$ cat config.mk
export PLATFORM = asap7
export DESIGN_NAME = control_sequencer
export DESIGN_NICKNAME = d
export VERILOG_FILES = /design/src/rtl/control_sequencer.sv
export SDC_FILE = /design/constraint.sdc
export NUM_CORES = 1
export LEC_CHECK = 0
export BUFFER_PORTS_ARGS = -buffer_cell BUFx2_ASAP7_75t_R
export CORE_ASPECT_RATIO = 0.5
export CORE_UTILIZATION = 45
export CORNER = BC
export DETAILED_ROUTE_END_ITERATION = 6
export PLACE_DENSITY = 0.82
export SETUP_SLACK_MARGIN = 2.0
export SYNTH_ARGS = -nofsm -noshare
export SYNTH_HDL_FRONTEND = slang
export SYNTH_SLANG_ARGS = --single-unit
$ cat constraint.sdc
# times in ps, capacitances in fF
create_clock -name clock -period 260 [get_ports clock]
set_clock_uncertainty 20 [all_clocks]
set_input_delay 52 -clock clock [delete_from_list [all_inputs] [get_ports clock]]
set_output_delay 52 -clock clock [all_outputs]
set_load 1 [all_outputs]
$ cat src/rtl/control_sequencer.sv
// ============================================================================
// Module      : control_sequencer
// Description : Moore FSM issuing one-cycle datapath strobes for fetch and
//               single-step register-transfer instructions, plus status.
// Revision    : 1.0 - initial release
// ============================================================================
`default_nettype none

module control_sequencer #(
   parameter int       CNT_W   = 16,
   parameter bit [4:0] OP_IN   = 5'b10110,
   parameter bit [4:0] OP_OUT  = 5'b10111,
   parameter bit [4:0] OP_MFHI = 5'b11000,
   parameter bit [4:0] OP_MFLO = 5'b11001,
   parameter bit [4:0] OP_JR   = 5'b10100,
   parameter bit [4:0] OP_NOP  = 5'b11010,
   parameter bit [4:0] OP_HALT = 5'b11011
) (
   input  logic             clock,
   input  logic             clear,
   input  logic [31:0]      ir,
   input  logic             stop,
   output logic             PCout,
   output logic             MARin,
   output logic             IncPC,
   output logic             Zlowin,
   output logic             ZLOout,
   output logic             PCin,
   output logic             read,
   output logic             MDRin,
   output logic             MDRout,
   output logic             IRin,
   output logic             Gra,
   output logic             Rin,
   output logic             Rout,
   output logic             Inportout,
   output logic             OutPortin,
   output logic             HIout,
   output logic             LOout,
   output logic             Grb,
   output logic             Grc,
   output logic             BAout,
   output logic             CON_in,
   output logic             Yin,
   output logic             Zhighin,
   output logic             write,
   output logic             HIin,
   output logic             LOin,
   output logic             run,
   output logic             illegal,
   output logic [CNT_W-1:0] retired
);

   typedef enum logic [2:0] {
      S_RST  = 3'd0,
      S_T0   = 3'd1,
      S_T1   = 3'd2,
      S_T2   = 3'd3,
      S_T3   = 3'd4,
      S_HALT = 3'd5
   } state_t;

   state_t           r_state;
   state_t           w_next;
   logic             r_illegal;
   logic [CNT_W-1:0] r_retired;
   logic [4:0]       w_opcode;
   logic             w_legal;
   logic             w_unused_ir;

   assign w_opcode    = ir[31:27];
   assign w_unused_ir = ^ir[26:0];

   assign w_legal = (w_opcode == OP_IN)   || (w_opcode == OP_OUT)  ||
                    (w_opcode == OP_MFHI) || (w_opcode == OP_MFLO) ||
                    (w_opcode == OP_JR)   || (w_opcode == OP_NOP)  ||
                    (w_opcode == OP_HALT);

   // Leaving T3 retires the instruction whatever its opcode, halt and illegal included.
   always_ff @(posedge clock) begin
      if (clear) begin
         r_state   <= S_RST;
         r_illegal <= 1'b0;
         r_retired <= '0;
      end else begin
         r_state <= w_next;
         if (r_state == S_T3) begin
            r_retired <= r_retired + CNT_W'(1);
            if (!w_legal) begin
               r_illegal <= 1'b1;
            end
         end
      end
   end

   always_comb begin
      w_next    = r_state;
      run       = 1'b0;
      PCout     = 1'b0;
      MARin     = 1'b0;
      IncPC     = 1'b0;
      Zlowin    = 1'b0;
      ZLOout    = 1'b0;
      PCin      = 1'b0;
      read      = 1'b0;
      MDRin     = 1'b0;
      MDRout    = 1'b0;
      IRin      = 1'b0;
      Gra       = 1'b0;
      Rin       = 1'b0;
      Rout      = 1'b0;
      Inportout = 1'b0;
      OutPortin = 1'b0;
      HIout     = 1'b0;
      LOout     = 1'b0;
      case (r_state)
         S_RST: begin
            w_next = S_T0;
         end
         S_T0: begin
            run    = 1'b1;
            PCout  = 1'b1;
            MARin  = 1'b1;
            IncPC  = 1'b1;
            Zlowin = 1'b1;
            w_next = S_T1;
         end
         S_T1: begin
            run    = 1'b1;
            ZLOout = 1'b1;
            PCin   = 1'b1;
            read   = 1'b1;
            MDRin  = 1'b1;
            w_next = S_T2;
         end
         S_T2: begin
            run    = 1'b1;
            MDRout = 1'b1;
            IRin   = 1'b1;
            w_next = S_T3;
         end
         S_T3: begin
            run = 1'b1;
            // stop is only honoured here, so an in-flight instruction always completes.
            w_next = ((w_opcode == OP_HALT) || stop) ? S_HALT : S_T0;
            if (w_opcode == OP_OUT) begin
               Gra       = 1'b1;
               Rout      = 1'b1;
               OutPortin = 1'b1;
            end else if (w_opcode == OP_IN) begin
               Gra       = 1'b1;
               Rin       = 1'b1;
               Inportout = 1'b1;
            end else if (w_opcode == OP_MFHI) begin
               Gra   = 1'b1;
               Rin   = 1'b1;
               HIout = 1'b1;
            end else if (w_opcode == OP_MFLO) begin
               Gra   = 1'b1;
               Rin   = 1'b1;
               LOout = 1'b1;
            end else if (w_opcode == OP_JR) begin
               Gra  = 1'b1;
               Rout = 1'b1;
               PCin = 1'b1;
            end
         end
         S_HALT: begin
            w_next = S_HALT;
         end
         default: begin
            w_next = S_RST;
         end
      endcase
   end

   assign Grb     = 1'b0;
   assign Grc     = 1'b0;
   assign BAout   = 1'b0;
   assign CON_in  = 1'b0;
   assign Yin     = 1'b0;
   assign Zhighin = 1'b0;
   assign write   = 1'b0;
   assign HIin    = 1'b0;
   assign LOin    = 1'b0;

   assign illegal = r_illegal;
   assign retired = r_retired;

endmodule

`default_nettype wire

$ cat asap7_excerpts/config.mk
# From asap7/config.mk (excerpt)
# The design's config.mk overrides what is set with ?=.
export DONT_USE_CELLS          = *x1p*_ASAP7* *xp*_ASAP7*
export DONT_USE_CELLS          += SDF* ICG*
export IO_PLACER_H             ?= M4
export IO_PLACER_V             ?= M5
export MIN_ROUTING_LAYER       ?= M2
export MIN_CLK_ROUTING_LAYER   ?= M4
export MAX_ROUTING_LAYER       ?= M7
$ cat asap7_excerpts/tech.lef
# From asap7/lef/asap7_tech_1x_201209.lef (excerpt)
LAYER M1
  TYPE ROUTING ;
  DIRECTION VERTICAL ;
  PITCH 0.036 ;
  WIDTH 0.018 ;
END M1
LAYER M2
  TYPE ROUTING ;
  DIRECTION HORIZONTAL ;
  WIDTH 0.018 ;
  PITCH 0.045 0.036 ;
END M2
LAYER M3
  TYPE ROUTING ;
  DIRECTION VERTICAL ;
  PITCH 0.036 ;
  WIDTH 0.018 ;
END M3
LAYER M4
  TYPE ROUTING ;
  DIRECTION HORIZONTAL ;
  PITCH 0.048 ;
  WIDTH 0.024 ;
END M4
LAYER M5
  TYPE ROUTING ;
  DIRECTION VERTICAL ;
  PITCH 0.048 ;
  WIDTH 0.024 ;
END M5
LAYER M6
  TYPE ROUTING ;
  DIRECTION HORIZONTAL ;
  PITCH 0.064 ;
  WIDTH 0.032 ;
END M6
LAYER M7
  TYPE ROUTING ;
  DIRECTION VERTICAL ;
  PITCH 0.064 ;
  WIDTH 0.032 ;
  TYPE ROUTING ;
  DIRECTION VERTICAL ;
END M7
# From asap7/lef/asap7sc7p5t_28_R_1x_220121a.lef (excerpt)
SITE asap7sc7p5t
  CLASS CORE ;
  SIZE 0.054 BY 0.270 ;
END asap7sc7p5t
$ cat asap7_excerpts/setRC.tcl
# From asap7/setRC.tcl (excerpt)
# Resistance in kohm and capacitance in fF, per um of wire. Final timing uses extracted values instead.
set_layer_rc -layer M2 -resistance 4.62311E-02 -capacitance 1.84542E-01
set_layer_rc -layer M3 -resistance 3.63251E-02 -capacitance 1.53955E-01
set_layer_rc -layer M4 -resistance 2.03083E-02 -capacitance 1.89434E-01
set_layer_rc -layer M5 -resistance 1.93005E-02 -capacitance 1.71593E-01
set_layer_rc -layer M6 -resistance 1.18619E-02 -capacitance 1.76146E-01
set_layer_rc -layer M7 -resistance 1.25311E-02 -capacitance 1.47030E-01
set_wire_rc -signal -resistance 3.23151E-02 -capacitance 1.73323E-01
set_wire_rc -clock -resistance 5.13971E-02 -capacitance 1.44549E-01
$ cat asap7_excerpts/cells.lib
/* Excerpt of the cell library that the flow read, with its values unchanged. Cells: for some kinds
   of gate, the type with the most instances after synthesis of the first run. Some cells of the
   worst setup path after synthesis of the first run are included. Some of that path's arcs have
   their delay table, with only the index points near the path's slews and loads. The other tables
   are samples, cut to their first index points. Units and nominal conditions, the same in each
   file, are given once. Everything else is left out. */
/* asap7/lib/NLDM/asap7sc7p5t_INVBUF_RVT_FF_nldm_220122.lib.gz */
library (asap7sc7p5t_INVBUF_RVT_FF_nldm_211120) {
  delay_model : table_lookup;
  capacitive_load_unit (1,ff);
  leakage_power_unit : "1pW";
  time_unit : "1ps";
  voltage_unit : "1V";
  nom_temperature : 0;
  nom_voltage : 0.77;
  operating_conditions (PVT_0P77V_0C) {
    process : 1;
    temperature : 0;
    voltage : 0.77;
  }
  power_lut_template (power_template_7x7_x1) {
    variable_1 : input_transition_time;
    variable_2 : total_output_net_capacitance;
  }
  cell (BUFx2_ASAP7_75t_R) {
    area : 0.0729;
    leakage_power () {
      value : 86.9786;
    }
    pin (Y) {
      direction : output;
      function : "A";
      internal_power () {
        related_pin : "A";
        rise_power (power_template_7x7_x1) {
          index_1 ("5, 10");
          index_2 ("1.44, 2.88, 5.76");
          values ( \
            "0.225307, 0.235589, 0.246502", \
            "0.218563, 0.227516, 0.237905" \
          );
        }
      }
    }
    pin (A) {
      direction : input;
      capacitance : 0.577042;
      rise_capacitance : 0.577042;
      fall_capacitance : 0.576706;
    }
  }
  cell (INVx1_ASAP7_75t_R) {
    area : 0.04374;
    leakage_power () {
      value : 32.6162;
    }
    pin (Y) {
      direction : output;
      function : "!A";
    }
    pin (A) {
      direction : input;
      capacitance : 0.683716;
      rise_capacitance : 0.683678;
      fall_capacitance : 0.683716;
    }
  }
}
/* asap7/lib/NLDM/asap7sc7p5t_SIMPLE_RVT_FF_nldm_211120.lib.gz */
library (asap7sc7p5t_SIMPLE_RVT_FF_nldm_250407) {
  lu_table_template (delay_template_7x7) {
    variable_1 : input_net_transition;
    variable_2 : total_output_net_capacitance;
  }
  cell (AND3x2_ASAP7_75t_R) {
    area : 0.10206;
    pin (Y) {
      direction : output;
      function : "(A * B * C)";
      timing () {
        related_pin : "B";
        timing_sense : positive_unate;
        timing_type : combinational;
        cell_rise (delay_template_7x7) {
          index_1 ("10, 20, 40");
          index_2 ("1.44, 2.88");
          values ( \
            "21.4611, 24.3906", \
            "23.4622, 26.3911", \
            "26.777, 29.763" \
          );
        }
      }
    }
    pin (A) {
      direction : input;
      capacitance : 0.654126;
      rise_capacitance : 0.653265;
      fall_capacitance : 0.654126;
    }
    pin (B) {
      direction : input;
      capacitance : 0.612335;
      rise_capacitance : 0.612335;
      fall_capacitance : 0.60135;
    }
    pin (C) {
      direction : input;
      capacitance : 0.645518;
      rise_capacitance : 0.645518;
      fall_capacitance : 0.633676;
    }
  }
  cell (NAND2x1_ASAP7_75t_R) {
    area : 0.08748;
    pin (Y) {
      direction : output;
      function : "(!A) + (!B)";
      timing () {
        related_pin : "B";
        timing_sense : negative_unate;
        timing_type : combinational;
        cell_rise (delay_template_7x7) {
          index_1 ("5, 10, 20, 40");
          index_2 ("0.72, 1.44");
          values ( \
            "6.22961, 8.31209", \
            "7.80387, 9.91639", \
            "10.0462, 12.84", \
            "13.3297, 16.99" \
          );
        }
      }
    }
    pin (A) {
      direction : input;
      capacitance : 1.07898;
      rise_capacitance : 1.07898;
      fall_capacitance : 1.04531;
    }
    pin (B) {
      direction : input;
      capacitance : 1.08055;
      rise_capacitance : 1.07894;
      fall_capacitance : 1.08055;
    }
  }
  cell (OR4x1_ASAP7_75t_R) {
    area : 0.10206;
    pin (Y) {
      direction : output;
      function : "(A) + (B) + (C) + (D)";
      timing () {
        related_pin : "B";
        timing_sense : positive_unate;
        timing_type : combinational;
        cell_fall (delay_template_7x7) {
          index_1 ("20, 40, 80");
          index_2 ("2.88, 5.76");
          values ( \
            "34.3977, 42.3257", \
            "38.4304, 46.4657", \
            "44.6894, 52.8877" \
          );
        }
      }
    }
    pin (A) {
      direction : input;
      capacitance : 0.65693;
      rise_capacitance : 0.65693;
      fall_capacitance : 0.65538;
    }
    pin (B) {
      direction : input;
      capacitance : 0.613645;
      rise_capacitance : 0.602144;
      fall_capacitance : 0.613645;
    }
    pin (C) {
      direction : input;
      capacitance : 0.612334;
      rise_capacitance : 0.599666;
      fall_capacitance : 0.612334;
    }
    pin (D) {
      direction : input;
      capacitance : 0.630443;
      rise_capacitance : 0.61667;
      fall_capacitance : 0.630443;
    }
  }
  cell (OR4x2_ASAP7_75t_R) {
    area : 0.11664;
    pin (Y) {
      direction : output;
      function : "(A) + (B) + (C) + (D)";
      timing () {
        related_pin : "D";
        timing_sense : positive_unate;
        timing_type : combinational;
        cell_fall (delay_template_7x7) {
          index_1 ("10, 20, 40");
          index_2 ("2.88, 5.76");
          values ( \
            "35.6892, 40.9294", \
            "37.1541, 42.398", \
            "39.7872, 45.0362" \
          );
        }
      }
    }
    pin (A) {
      direction : input;
      capacitance : 0.656953;
      rise_capacitance : 0.656953;
      fall_capacitance : 0.655805;
    }
    pin (B) {
      direction : input;
      capacitance : 0.61397;
      rise_capacitance : 0.602273;
      fall_capacitance : 0.61397;
    }
    pin (C) {
      direction : input;
      capacitance : 0.611683;
      rise_capacitance : 0.599487;
      fall_capacitance : 0.611683;
    }
    pin (D) {
      direction : input;
      capacitance : 0.629715;
      rise_capacitance : 0.616013;
      fall_capacitance : 0.629715;
    }
  }
  cell (OR5x1_ASAP7_75t_R) {
    area : 0.11664;
    pin (Y) {
      direction : output;
      function : "(A) + (B) + (C) + (D) + (E)";
      timing () {
        related_pin : "E";
        timing_sense : positive_unate;
        timing_type : combinational;
        cell_fall (delay_template_7x7) {
          index_1 ("10, 20");
          index_2 ("0.72, 1.44, 2.88");
          values ( \
            "32.3439, 35.5111, 40.6736", \
            "33.7983, 36.968, 42.1233" \
          );
        }
      }
    }
    pin (A) {
      direction : input;
      capacitance : 0.56734;
      rise_capacitance : 0.56734;
      fall_capacitance : 0.565436;
    }
    pin (B) {
      direction : input;
      capacitance : 0.522478;
      rise_capacitance : 0.511084;
      fall_capacitance : 0.522478;
    }
    pin (C) {
      direction : input;
      capacitance : 0.520474;
      rise_capacitance : 0.508527;
      fall_capacitance : 0.520474;
    }
    pin (D) {
      direction : input;
      capacitance : 0.52088;
      rise_capacitance : 0.508005;
      fall_capacitance : 0.52088;
    }
    pin (E) {
      direction : input;
      capacitance : 0.561649;
      rise_capacitance : 0.547954;
      fall_capacitance : 0.561649;
    }
  }
}
/* asap7/lib/NLDM/asap7sc7p5t_SEQ_RVT_FF_nldm_220123.lib */
library (asap7sc7p5t_SEQ_RVT_FF_nldm_220123) {
  lu_table_template (delay_template_7x7) {
    variable_1 : input_net_transition;
    variable_2 : total_output_net_capacitance;
  }
  power_lut_template (passive_power_template_7x1) {
    variable_1 : input_transition_time;
  }
  cell (DFFHQNx1_ASAP7_75t_R) {
    area : 0.2916;
    leakage_power () {
      value : 150.698;
    }
    pin (QN) {
      direction : output;
      function : "IQN";
      timing () {
        related_pin : "CLK";
        timing_sense : non_unate;
        timing_type : rising_edge;
        cell_fall (delay_template_7x7) {
          index_1 ("5, 10");
          index_2 ("1.44, 2.88, 5.76");
          values ( \
            "35.789, 41.5655, 50.4255", \
            "37.3171, 43.095, 51.954" \
          );
        }
      }
    }
    pin (CLK) {
      direction : input;
      capacitance : 0.52201;
      rise_capacitance : 0.517449;
      fall_capacitance : 0.52201;
      internal_power () {
        when : "(!D * !QN)";
        fall_power (passive_power_template_7x1) {
          index_1 ("5, 10, 20");
          values ( \
            "0.729938, 0.724046, 0.718802" \
          );
        }
      }
    }
    pin (D) {
      direction : input;
      capacitance : 0.62135;
      rise_capacitance : 0.62135;
      fall_capacitance : 0.619256;
    }
    ff (IQN,IQNN) {
      clocked_on : "CLK";
      next_state : "!D";
    }
  }
}
==> Word level (Yosys, flattened, before mapping) <==
Index checks and enable logic that the tools add are counted.
{ "totals": {"inputBits": 35, "out_inout_bits": 44, "wordCells": 64, "reg_bits": 20} }
{ "op_classes": {"n_reduce_logical": 10, "eq_ne": 12, "n_mux": 37, "n_addsub": 1, "bitwise": 1} }
{ "op_table": {"columns": ["cell", "n"], "rows": [
  ["$eq A5 B5 Y1 const B", 7],
  ["$mux W1", 34],
  ["$pmux W3 S6", 1],
  ["$add A16 B1 Y16 const B", 1],
  ["$logic_or A1 B1 Y1", 7],
  ["$eq A3 B2 Y1 const B", 2],
  ["$eq A3 B3 Y1 const B", 2],
  ["$reduce_or A4 Y1", 1],
  ["$eq A3 B1 Y1 const B", 1],
  ["$logic_not A3 Y1", 1],
  ["$mux W3", 1],
  ["$pmux W1 S2", 1],
  ["$reduce_and A2 Y1", 1],
  ["$not A1 Y1", 1]
]} }

==> Logic depth before layout (Yosys ltp) <==
Gate-level depths: netlist of the first run.
{ "logic_depth": {"depth_word": 9, "ltp_mapped": 6, "depth_no_buf": 5} }

==> Worst setup path after synthesis of the first run <==
No wires, ideal clock.
{ "synth_path": {"path_kind": "reg2reg", "from": "register r_retired[6] (netlist: retired[6])", "to": "register r_retired[14] (netlist: retired[14])", "t_arrival_ps": 187.9, "t_required_ps": 224.8, "n_path_buf": 0, "setup_slack_ps": 36.9, "stages_incl_launch_ff": 6, "cell_sequence": "DFFHQNx1 -> OR4x1 -> OR4x2 -> OR5x1 -> NAND2x1 -> AND3x2"} }
{ "synth_between": {"elab_chain_cells": 1} }
{ "synth_rtl": {"columns": ["element", "line", "source"], "rows": [
  ["start: declaration", "66", "logic [CNT_W-1:0] r_retired;"],
  ["start signal: assignment", "88", "r_retired <= r_retired + CNT_W'(1);"],
  ["$add A16 B1 Y16", "88", null]
]} }
Every way passes these cells.
A chain may end at the register's enable or synchronous reset.

==> Worst setup path after layout of the first run <==
{ "layout_path": {"from": "register r_state[1]", "to": "output port Gra"} }
{ "layout_between": {"elab_chain_cells": 2} }
{ "layout_rtl": {"columns": ["element", "line", "source"], "rows": [
  ["start: declaration", "63", "state_t r_state;"],
  ["start signal: assignment", "86", "r_state <= w_next;"],
  ["$eq A3 B3 Y1", "116", "case (r_state)"],
  ["$mux W1", "116", null],
  ["end: declaration", "33", "output logic Gra,"]
]} }
Every way passes these cells.

==> The excerpt's cells in the synthesized netlist of the first run <==
{ "synth_cells_by_type": {"columns": ["cell", "n", "area_um2"], "rows": [
  ["INVx1", 25, 1.094],
  ["DFFHQNx1", 20, 5.832],
  ["BUFx2", 18, 1.312],
  ["NAND2x1", 7, 0.612],
  ["OR4x1", 5, 0.510],
  ["OR4x2", 2, 0.233],
  ["OR5x1", 1, 0.117],
  ["AND3x2", 1, 0.102],
  ["types not in the excerpt (17)", 68, 6.853],
  ["all cells", 147, 16.665]
]} }

==> Worst setup path after synthesis of the first run, arc by arc <==
No wires, ideal clock.
{ "synth_launch": {"path_kind": "reg2reg", "launch_clock_arrival_ps": 0.0} }
{ "synth_arcs": {"columns": ["cell", "arc", "edge_in_out", "input_transition_ps", "fanout", "load_cap_fF", "cell_delay_ps"], "rows": [
  ["DFFHQNx1", "CLK -> QN", "rise -> fall", 0.0, 6, 4.52, 45.1],
  ["OR4x1", "B -> Y", "fall -> fall", 32.4, 4, 3.08, 37.5],
  ["OR4x2", "D -> Y", "fall -> fall", 22.0, 5, 3.53, 38.6],
  ["OR5x1", "E -> Y", "fall -> fall", 17.8, 2, 1.68, 37.5],
  ["NAND2x1", "B -> Y", "fall -> rise", 16.8, 1, 0.61, 8.9],
  ["AND3x2", "B -> Y", "rise -> rise", 12.7, 1, 0.62, 20.3]
]} }
{ "synth_capture": {"t_arrival_ps": 187.9, "t_required_ps": 224.8, "setup_slack_ps": 36.9} }

==> metrics list, run 1 <==
- Maxcap violations: 0
- Total area of multi-input combinational cells: 8.296 µm²
- Count of standard-cell rows: 15
- Number of antenna-violating nets in the routed design: 0
- Among all flip-flop cells after synthesis, the most frequent one is DFFHQNx1_ASAP7_75t_R.
- Of the available clock period, the critical path in the final layout requires 96.98%.
- Synthesis inferred 20 register bits.
- Total DRC errors in the routed layout: 0
- I/O pin cnt: 79
* Net count of the finished layout: 226
- Cell variety after synth: 25
* H-tree depth: 1
* Data required time of the critical path: 188 ps
* Setup CP Type: flip-flop to primary output
- After filler insertion, the fill cell instance count of the layout stands at 189.
- Dividing the detail-routed wire length by the instance count gives 1.355 µm.
- Height of the chip: 6.303 µm
- Along the worst path, the maximum fanout reaches 3.
- In this run, CTS created clock tree buffers numbering 3.
- The first routing iteration left 16 violations.
- Residual overflow from global routing: 0
* Synthesized netlist cell count: 147
* Post-detailed-placement half-perimeter wirelength: 242.1 µm
* Number of sinks handled by clock tree synthesis: 20
* PwrDens: 11460 mW/mm²
* Wire length of the first global-routing pass: 489 µm
- CP max stage delay: 46 ps
- Area of the placeable core: 34.55 µm²
- Leading cell type in the layout, fill and taps excluded: BUFx2_ASAP7_75t_R
- R2R Setup Slk: 32 ps
* Maximum number of pins on one net before global-route repair: 20
- Arrival time of the worst setup path: 180 ps
- Final setup fails: 0
- Overall routing resource usage: 5.436%
* Fraction of final layout cells with drive strength greater than 1: 44.21%
* Min-delay worst type: primary input to flip-flop
- Top routing layer used: M5
- Relative to the synthesized area, the layout overhead comes to 23.53%.
- Cell area after synthesis: 16.67 µm²
- Slew at the pin with the worst max-slew slack: 93.08 ps
* Number of diodes: 0
- Gpl congestion: 0.5235
- After clock tree synthesis, the clock-pin slew on the worst setup and hold paths is 26 ps.
* Starting Density: 48.23%
* R2r worst-path depth: 5
* Worst voltage drop across the vdd grid: 3.095 mV
- In the synthesized netlist the async set-or-reset flop fraction comes to 0%.
* Avg Cell Area, Syn: 0.1134 µm²
- Avg Vias per Cell: 5.868
- Setup repair after global routing missed its margin: false
- From left edge to right edge, the die measures 10.61 µm.
- Worst hold path stage count: 3
- Highest Clock Rate: 3966 MHz
- Synth Warn #: 1
* Leakage power figure: 13.48 nW
* Commonest non-fill, non-tap cells in the layout: 46 x BUFx2_ASAP7_75t_R, 25 x INVx1_ASAP7_75t_R, 19 x DFFHQNx1_ASAP7_75t_R, 15 x AND3x1_ASAP7_75t_R, 11 x AND2x2_ASAP7_75t_R
* Setup crit end kind: primary output
- Total via count after detailed routing: 1291
* Clock tree from TritonCTS: built
- Cell Chain, Critical Path: NAND2x1 > NOR2x1 > AND4x1 > OA21x2 > OR2x2 > BUFx2
- The die covers 66.85 µm².
- The number of hold-slack violations in the final timing report is 0.
- For this block, the routed nets add up to 298 µm of wire.
- After layout, the minimum clock period comes to 252.2 ps.
* Worst relative slew slack: 70.91%
* Number of global-route vias before repair: 1195
* CTS Root Buffer Type: BUFx2_ASAP7_75t_R
- Count of buffers inserted at the top-level ports: 42
- Sequential cell area in the final layout: 5.847 µm²
* Post-route M2 wirelength: 110 µm
- The first TritonRoute pass finished after 2 iterations.
* Standard cell with the maximum stage delay on the critical path: DFFHQNx2_ASAP7_75t_R
- M4 wire len: 36 µm
- Total power of the final layout: 236.0 µW
- The count of final max-slew check failures is 0.
- Crit path launch type: flip-flop
- No sink is reached through more buffers than the 2 on the longest clock path.
- For the final routed database, the setup TNS stands at 0 ps.
- For this run, the register share of the synthesized area comes to 35.00%.
* M3 routed wirelength: 132 µm
- Status: finished, final reports clean
- Source-to-sink clock delay at the later pin of the worst-skew pair: 35 ps
-- cell families (layout without fill, tap and decap cells) --
kind of cell    count (synthesis)  in the layout  share of synthesized area [%]
compound gates                 13             13                          8.224
xor+xnor                        8              8                          7.874
buf+inv                        44             79                          14.96
flops                          20             20                          35.00
other cells                     1              9                         0.2625
simple gates                   61             61                          33.68
-- power breakdown --
group | leakage [nW] | total, mW | internal [mW] | switching (mW)
Sequential | 3.33 | 0.122 | 0.119 | 0.00201
Clock | 0.217 | 0.0625 | 0.0250 | 0.0375
Combinational | 9.94 | 0.0520 | 0.0277 | 0.0243
Total | 13.5 | 0.236 | 0.172 | 0.0638
-- cell usage after synthesis (2+ instances only) --
cell type / instances / share of area, %
AND2x2_ASAP7_75t_R: 11 / 5.8
OA211x2_ASAP7_75t_R: 2 / 1.4
AND3x1_ASAP7_75t_R: 15 / 7.9
NOR2x1_ASAP7_75t_R: 2 / 1.0
OR4x1_ASAP7_75t_R: 5 / 3.1
OAI21x1_ASAP7_75t_R: 4 / 2.8
AO21x1_ASAP7_75t_R: 4 / 2.1
DFFHQNx1_ASAP7_75t_R: 20 / 35
NAND2x1_ASAP7_75t_R: 7 / 3.7
AND4x1_ASAP7_75t_R: 5 / 3.1
XNOR2x1_ASAP7_75t_R: 2 / 2.1
OR4x2_ASAP7_75t_R: 2 / 1.4
OR3x2_ASAP7_75t_R: 2 / 1.2
BUFx2_ASAP7_75t_R: 18 / 7.9
INVx1_ASAP7_75t_R: 25 / 6.6
OR2x2_ASAP7_75t_R: 3 / 1.6
OA21x2_ASAP7_75t_R: 2 / 1.2
XNOR2x2_ASAP7_75t_R: 5 / 4.8
OR3x1_ASAP7_75t_R: 7 / 3.7
-- sequential cells by signal, indices dropped and copies added, names as in the netlist --
register / flops
illegal: 1
r_state: 3
retired: 16
-- final cells by class --
type / instances / share of cell area, %
multi-input combinational: 82 / 40.30
timing repair buffer: 50 / 18.20
sequential: 20 / 28.40
tie: 9 / 1.912
clock buffer: 4 / 1.629
inverter: 25 / 5.312
tap: 30 / 4.249
-- what timing repair did --
item                                    CTS  global route
hold buffers                              0             1
resized for setup                         1             0
endpoints found under the hold margin     0             1
endpoints found under the setup margin    3             1
setup buffers                             2             2
pin swaps                                 0             1
-- final timing paths --
path         startpoint           to
max          r_state[1]          Gra
min               clear      illegal
max reg2reg  retired[5]  retired[14]
min reg2reg     illegal      illegal
-- metal layers --
metal | global-route usage (%) | vias up
M2 | 10.73 | 650
M1 | - | 536
M4 | 3.354 | 27
M6 | 0 | 0
M5 | 2.732 | 0
M3 | 10.03 | 78
M7 | 0 | -
-- critical path: cells and delay by family (launching register included) --
kind / cells / cell delay (ps)
simple gates: 4 / 67
buf+inv: 1 / 13
flops: 1 / 46
compound gates: 1 / 19
-- metrics by stage --
stage | cell area [µm²] | instances | hold slack (ps) | utilization, % | worst slack [ps]
3_3_place_gp | 19.81 | 211 | 15.90 | 57.34 | 31.85
4_1_cts | 20.34 | 217 | 0.5098 | 58.86 | 3.752
3_5_place_dp | 19.81 | 211 | 16.67 | 57.34 | 30.80
6_report | 20.59 | 220 | 11.87 | 59.58 | 7.846
5_1_grt | 20.59 | 220 | 11.44 | 59.58 | 3.662
2_1_floorplan | 17.01 | 155 | 14.96 | - | 36.91
(Power assumes the default switching activity.)
==> run 2: changes to the inputs <==
--- a/config.mk
+++ b/config.mk
@@ -11,7 +11,7 @@
 export CORNER = BC
 export DETAILED_ROUTE_END_ITERATION = 6
 export PLACE_DENSITY = 0.82
-export SETUP_SLACK_MARGIN = 2.0
+export SETUP_SLACK_MARGIN = 20.0
 export SYNTH_ARGS = -nofsm -noshare
 export SYNTH_HDL_FRONTEND = slang
 export SYNTH_SLANG_ARGS = --single-unit
==> metrics list, run 2 (same netlist as run 1, synthesis figures left out) <==
- Avg Vias per Cell: 5.837 (was 5.868)
- The post-route antenna net violation count was 0 (unchanged).
* Min-delay worst type: primary input to flip-flop (unchanged)
* Height of the chip: 6.303 µm (unchanged)
* Count of buffers inserted at the top-level ports: 42 (unchanged)
- Leading cell type in the layout, fill and taps excluded: BUFx2_ASAP7_75t_R (unchanged)
- The reg2reg setup slack came to 32 ps (about the same).
- Final Non-Filler Cells: 221 (was 220)
- Worst voltage drop across the vdd grid: 2.986 mV (was 3.095 mV)
- The global route total overflow was 0 (unchanged).
- The switching part of the total was 27.06% (was 27.05%).
* Final count of pins violating max slew: 0 (unchanged)
- Area Overhead vs Synth: 24.76% (was 23.53%)
* Detailed Route WL: 300 µm (was 298 µm)
- The number of DRC violations after detailed-routing iteration 0 is 16 (unchanged).
* Wire length of the first global-routing pass: 491 µm (was 489 µm)
- The die outline area came to 66.85 µm² (unchanged).
- Gpl congestion: 0.5235 (unchanged)
- The half-perimeter wire length after detailed placement was 242.1 µm (unchanged).
* Source-to-sink clock delay at the later pin of the worst-skew pair: 35 ps (about the same)
* Power spent charging and discharging nets: 64.23 µW (was 63.82 µW)
- The net total in the final layout was 227 (was 226).
- The startpoint type of the worst setup path is a flip-flop (unchanged).
* Worst Hold Path EP: illegal (unchanged)
* Number of global-route vias before repair: 1202 (was 1195)
- The clock-pin slew reported for the worst setup and hold paths after clock tree synthesis was 25 ps (was 26 ps).
- Period Utilization, post-route: 96.01% (was 96.98%)
- Commonest non-fill, non-tap cells in the layout: 42 x BUFx2_ASAP7_75t_R, 25 x INVx1_ASAP7_75t_R, 19 x DFFHQNx1_ASAP7_75t_R, 15 x AND3x1_ASAP7_75t_R, 12 x BUFx3_ASAP7_75t_R (was 46 x BUFx2_ASAP7_75t_R, 25 x INVx1_ASAP7_75t_R, 19 x DFFHQNx1_ASAP7_75t_R, 15 x AND3x1_ASAP7_75t_R, 11 x AND2x2_ASAP7_75t_R)
- FF-to-FF Start: retired[5] (unchanged)
* GR M4 Demand/Resource: 3.476% (was 3.354%)
* Post-Place Cells: 211 (unchanged)
* Leakage power figure: 13.78 nW (was 13.48 nW)
- Flip-flop count of the largest register, all copies and words added: 16 (unchanged)
- The M3 usage in global routing is 10.17% (was 10.03%).
- Sequential group share of total power: 51.5% (about the same)
- The top-level I/O count is 79 (unchanged).
* Arrival time of the worst setup path: 178 ps (was 180 ps)
- The TritonCTS buffer count was 3 (unchanged).
* Setup CP Type: flip-flop to primary output (unchanged)
- The average detailed-routed wire length per instance came to 1.357 µm (was 1.355 µm).
* M3 routed wirelength: 133 µm (was 132 µm)
- Clock tree from TritonCTS: built (unchanged)
- Starting Density: 48.23% (unchanged)
- The total routing resource utilization after global routing was 5.479% (was 5.436%).
- Capturing point of the worst reg2reg path: retired[14] (unchanged)
- Total DRC errors in the routed layout: 0 (unchanged)
* Hold violation total from the final report: 0 (unchanged)
- Maxcap violations: 0 (unchanged)
* Fraction of final layout cells with drive strength greater than 1: 45.03% (was 44.21%)
- The area inside the core boundary is 34.55 µm² (unchanged).
- The H-tree level count is 1 (unchanged).
- The power density over cell area came to 11420 mW/mm² (was 11460 mW/mm²).
- The kind of capture point of the worst setup path is a primary output (unchanged).
- Status: finished, final reports clean (unchanged).
- Data required time of the critical path: 188 ps (about the same)
- Setup repair after global routing missed its margin: true (was false).
- The clock network fraction of design power came to 26.2% (was 26.5%).
- Source of the worst hold timing path: clear (unchanged)
- Total via count after detailed routing: 1290 (was 1291)
- Post-route M2 wirelength: 111 µm (was 110 µm)
* Die W: 10.61 µm (unchanged)
- The fraction of M2 tracks used by global routing was 10.67% (was 10.73%).
- The total M4 wirelength after detailed routing is 38 µm (was 36 µm).
- Number of diodes: 0 (unchanged)
- The count of standard-cell rows came to 15 (unchanged).
* CTS Root Buffer Type: BUFx2_ASAP7_75t_R (unchanged)
- The worst slew slack as a fraction of its limit is 71.05% (was 70.91%).
- The depth of the most critical reg-to-reg path was 5 (unchanged).
- Number of buffers on the longest clock path: 2 (unchanged)
- Shortest period the worst path allows: 249.6 ps (was 252.2 ps)
- Combinational cell fraction of total power: 22.4% (was 22.0%)
* Worst hold path stage count: 3 (unchanged)
- Total negative slack for setup checks: 0 ps (unchanged)
- The total number of clock tree sinks came to 20 (unchanged).
- GR peak layer: M2 (unchanged)
- The transition at the pin with the smallest max-transition slack came to 92.65 ps (was 93.08 ps).
- The final setup violation count was 0 (unchanged).
- Drt first pass iters: 3 (was 2)
- The pin count of the biggest net entering global routing came to 20 (unchanged).
- Internal Power: 173.1 µW (was 172.1 µW)
- Maximum net fanout on the critical path: 3 (unchanged)
- The highest attainable clock frequency came to 4006 MHz (was 3966 MHz).
## run 2: cell type report
cell class                 count  area, µm²
clock buffer                   4     0.3353
inverter                      25      1.094
tie                            9     0.3937
timing repair buffer          51      3.893
multi-input combinational     82      8.354
fill                         189      13.76
sequential                    20      5.847
tap                           30     0.8748
## run 2: stage by stage
stage | utilization, % | instance area [µm²] | hold slack, ps | setup slack (ps) | total power, mW
2_1_floorplan | - | 17.01 | 14.96 | 36.91 | 0.1632
3_3_place_gp | 57.34 | 19.81 | 15.90 | 31.85 | 0.1741
3_5_place_dp | 57.34 | 19.81 | 16.67 | 30.80 | 0.1747
4_1_cts | 59.66 | 20.62 | 0.5098 | 11.32 | 0.2372
5_1_grt | 60.17 | 20.79 | 11.44 | 5.371 | 0.2438
6_report | 60.17 | 20.79 | 12.24 | 10.38 | 0.2373
## run 2: worst max-delay path, cell delays in order, from the launching register on
cell                  delay (ps)
DFFHQNx1_ASAP7_75t_R          48
NAND2x2_ASAP7_75t_R            9
NOR2x1_ASAP7_75t_R            12
AND4x1_ASAP7_75t_R            28
OA21x2_ASAP7_75t_R            19
OR2x2_ASAP7_75t_R             14
BUFx3_ASAP7_75t_R             12
## run 2: power by group through the flow
stage	logic (mW)	clock network, mW	registers (mW)
after floorplan	0.0362	0	0.127
after global placement	0.0465	0	0.128
after detailed placement	0.0471	0	0.128
after CTS	0.0527	0.0625	0.122
after global routing	0.0557	0.0658	0.122
final	0.0531	0.0621	0.122
## run 2: worst max-delay path by stage
stage | startpoint | endpoint | slack, ps | depth (start not counted)
after floorplan | retired[6] | retired[14] | 37 | 5
after global placement | retired[5] | retired[14] | 32 | 5
after CTS | r_state[0] | Gra | 11 | 6
after detailed placement | r_state[1] | Gra | 31 | 6
final | r_state[0] | Gra | 10 | 6
after global routing | r_state[0] | Gra | 5 | 6
## run 2: timing repair
action,in CTS,in global routing
pin swaps,3,0
setup buffers,4,1
hold endpoints to repair,0,1
gates cloned,0,0
hold buffers,0,1
resized for setup,5,1
setup endpoints to repair,6,5
## run 2: layer usage
metal,vias up,part of all wire [%]
M6,0,0
M2,650,37
M7,-,0
M3,75,44
M5,0,5.7
M4,27,13
M1,538,-
==> run 3: changes to the inputs <==
--- a/config.mk
+++ b/config.mk
@@ -6,10 +6,12 @@
 export NUM_CORES = 1
 export LEC_CHECK = 0
 export BUFFER_PORTS_ARGS = -buffer_cell BUFx2_ASAP7_75t_R
+export CAP_MARGIN = 20
 export CORE_ASPECT_RATIO = 0.5
 export CORE_UTILIZATION = 45
 export CORNER = BC
 export DETAILED_ROUTE_END_ITERATION = 6
+export MAX_ROUTING_LAYER = M5
 export PLACE_DENSITY = 0.82
 export SETUP_SLACK_MARGIN = 20.0
 export SYNTH_ARGS = -nofsm -noshare
==> metrics list, run 3 (same netlist as run 1, synthesis figures left out) <==
* I/O pin cnt: 79 (unchanged)
* DR WL/cell: 1.357 µm (unchanged)
- The H-tree level count is 1 (unchanged).
- The combinational cell fraction of total power was 22.4% (about the same).
- Clock tree from TritonCTS: built (unchanged)
- Setup crit end kind: primary output (unchanged)
- Fraction of final layout cells with drive strength greater than 1: 45.03% (unchanged)
* Count of standard-cell rows: 15 (unchanged)
- The fill cell total of the finished layout came to 189 (unchanged).
* M3 routed wirelength: 133 µm (unchanged)
- Number of sinks handled by clock tree synthesis: 20 (unchanged)
- CTS Root Buffer Type: BUFx2_ASAP7_75t_R (unchanged)
- The number of DRC violations after detailed-routing iteration 0 is 17 (was 16).
* CP max stage delay: 48 ps (about the same)
- The final routed DRC violation total was 0 (unchanged).
- Die W: 10.61 µm (unchanged)
- Avg Vias per Cell: 5.860 (was 5.837)
* Overall routing resource usage: 7.127% (was 5.479%)
* Wire length of the first global-routing pass: 489 µm (was 491 µm)
- Sequential cell area in the final layout: 5.847 µm² (unchanged)
- Source-to-sink clock delay at the later pin of the worst-skew pair: 35 ps (about the same)
* Cell Chain, Critical Path: NAND2x2 > NOR2x1 > AND4x1 > OA21x2 > OR2x2 > BUFx3 (unchanged)
* Standard cell with the maximum stage delay on the critical path: DFFHQNx1_ASAP7_75t_R (unchanged)
- Hold violation total from the final report: 0 (unchanged)
- Total via count after detailed routing: 1295 (was 1290)
- Min-delay worst type: primary input to flip-flop (unchanged)
* Number of global-route vias before repair: 1209 (was 1202)
- Post-detailed-placement half-perimeter wirelength: 242.1 µm (unchanged)
- Maximum net fanout on the critical path: 3 (unchanged)
- Area of the placeable core: 34.55 µm² (unchanged)
- The flip-flop count of the largest register after layout came to 16 (unchanged).
* Net count of the finished layout: 227 (unchanged)
- The power density over cell area is 11430 mW/mm² (was 11420 mW/mm²).
- Setup repair after global routing missed its margin: true (unchanged)
- Period Utilization, post-route: 96.46% (was 96.01%)
- The total net switching power came to 64.54 µW (was 64.23 µW).
- The register share of total power was 51.4% (was 51.5%).
* Maximum number of pins on one net before global-route repair: 20 (unchanged)
* Shortest period the worst path allows: 250.8 ps (was 249.6 ps)
* Drt first pass iters: 2 (was 3)
- The routability-driven placement congestion ratio came to 0.5865 (was 0.5235).
* Highest Clock Rate: 3987 MHz (was 4006 MHz)
* WHS: 11.83 ps (was 12.24 ps)
* Number of diodes: 0 (unchanged)
- Final count of pins violating max slew: 0 (unchanged)
- The final setup violation count came to 0 (unchanged).
- The number of buffers on the longest clock path is 2 (unchanged).
* Slew at the pin with the worst max-slew slack: 93.80 ps (was 92.65 ps)
- The endpoint required time on the critical path came to 188 ps (about the same).
* Detailed Route WL: 300 µm (unchanged)
- The post-route M2 wirelength was 121 µm (was 111 µm).
* Status: finished, final reports clean (unchanged)
- Commonest non-fill, non-tap cells in the layout: 42 x BUFx2_ASAP7_75t_R, 25 x INVx1_ASAP7_75t_R, 19 x DFFHQNx1_ASAP7_75t_R, 15 x AND3x1_ASAP7_75t_R, 12 x BUFx3_ASAP7_75t_R (unchanged).
- The total M4 wirelength after detailed routing came to 28 µm (was 38 µm).
- Leakage power figure: 13.78 nW (unchanged)
- The effective utilization at floorplan was 48.23% (unchanged).
- The clock network fraction of design power is 26.2% (about the same).
* Total negative slack for setup checks: 0 ps (unchanged)
* Number of antenna-violating nets in the routed design: 0 (unchanged)
* Worst relative slew slack: 70.69% (was 71.05%)
* Die Outline Area: 66.85 µm² (unchanged)
* Crit path launch type: flip-flop (unchanged)
- The commonest non-fill, non-tap cell in the layout was BUFx2_ASAP7_75t_R (unchanged).
* Worst voltage drop across the vdd grid: 3.009 mV (was 2.986 mV)
- The area taken by multi-input logic gates was 8.354 µm² (unchanged).
- Height of the chip: 6.303 µm (unchanged)
* Area Overhead vs Synth: 24.76% (unchanged)
* Number of buffers added by the clock tree synthesis step: 3 (unchanged)
* Setup CP Type: flip-flop to primary output (unchanged)
- The internal power contribution was 173.1 µW (about the same).
- Count of buffers inserted at the top-level ports: 42 (unchanged)
* Arrival time of the worst setup path: 179 ps (was 178 ps)
- Register clock-pin slew on the reported worst setup and hold paths: 26 ps (was 25 ps)
* Sw Share: 27.15% (was 27.06%)
- Maxcap violations: 0 (unchanged)
- Residual overflow from global routing: 0 (unchanged)
[run 3: cell counts in the layout (fill, tap and decap cells not counted)]
Identical to the previous run, type by type.
[run 3: metal layers]
metal | track usage (%) | part of all wire (%)
M2 | 11.55 | 40
M4 | 2.500 | 9.3
M5 | 2.732 | 5.3
M7 | - | 0
M6 | - | 0
M3 | 10.17 | 44
[run 3: power by group through the flow]
stage / sequential (mW) / combinational (mW) / clock [mW]
after floorplan: 0.127 / 0.0362 / 0
after global routing: 0.122 / 0.0557 / 0.0658
final: 0.122 / 0.0532 / 0.0624
after CTS: 0.122 / 0.0527 / 0.0625
after global placement: 0.128 / 0.0465 / 0
after detailed placement: 0.128 / 0.0471 / 0
[run 3: critical path: cells and delay by family, from the launching register on]
kind | cells | cell delay, ps
flops | 1 | 48
simple gates | 4 | 64
compound gates | 1 | 19
buf+inv | 1 | 12
[run 3: repair_timing]
action,4_1_cts,5_1_grt
pin swaps,3,0
setup buffers,4,1
endpoints found under the hold margin,0,1
endpoints found under the setup margin,6,5
gates resized for setup,5,1
hold buffers,0,1
[run 3: cell type report]
class | count | area share [%]
multi-input cells | 82 | 40.18
flip-flops and latches | 20 | 28.12
repair buffers | 51 | 18.72
inverters | 25 | 5.259
well taps | 30 | 4.208
tie cells | 9 | 1.893
clock buffers | 4 | 1.613
[run 3: path summary, 6_finish.rpt]
| kind | startpoint | endpoint | slack (ps) | cells after the start |
|---|---|---|---|---|
| max reg2reg | retired[5] | retired[14] | 32 | 5 |
| max | r_state[0] | Gra | 9 | 6 |
| min reg2reg | illegal | illegal | 17 | 1 |
| min | clear | illegal | 12 | 3 |
[run 3: metrics by stage]
| stage | area [µm²] | cells | setup slack (ps) | power [mW] | util, % |
|---|---|---|---|---|---|
| floorplan | 17.01 | 155 | 36.91 | 0.1632 | - |
| global placement | 19.81 | 211 | 31.82 | 0.1741 | 57.34 |
| detailed placement | 19.81 | 211 | 30.77 | 0.1747 | 57.34 |
| CTS | 20.62 | 219 | 11.27 | 0.2372 | 59.66 |
| global route | 20.79 | 221 | 5.372 | 0.2438 | 60.17 |
| finish | 20.79 | 221 | 9.203 | 0.2377 | 60.17 |
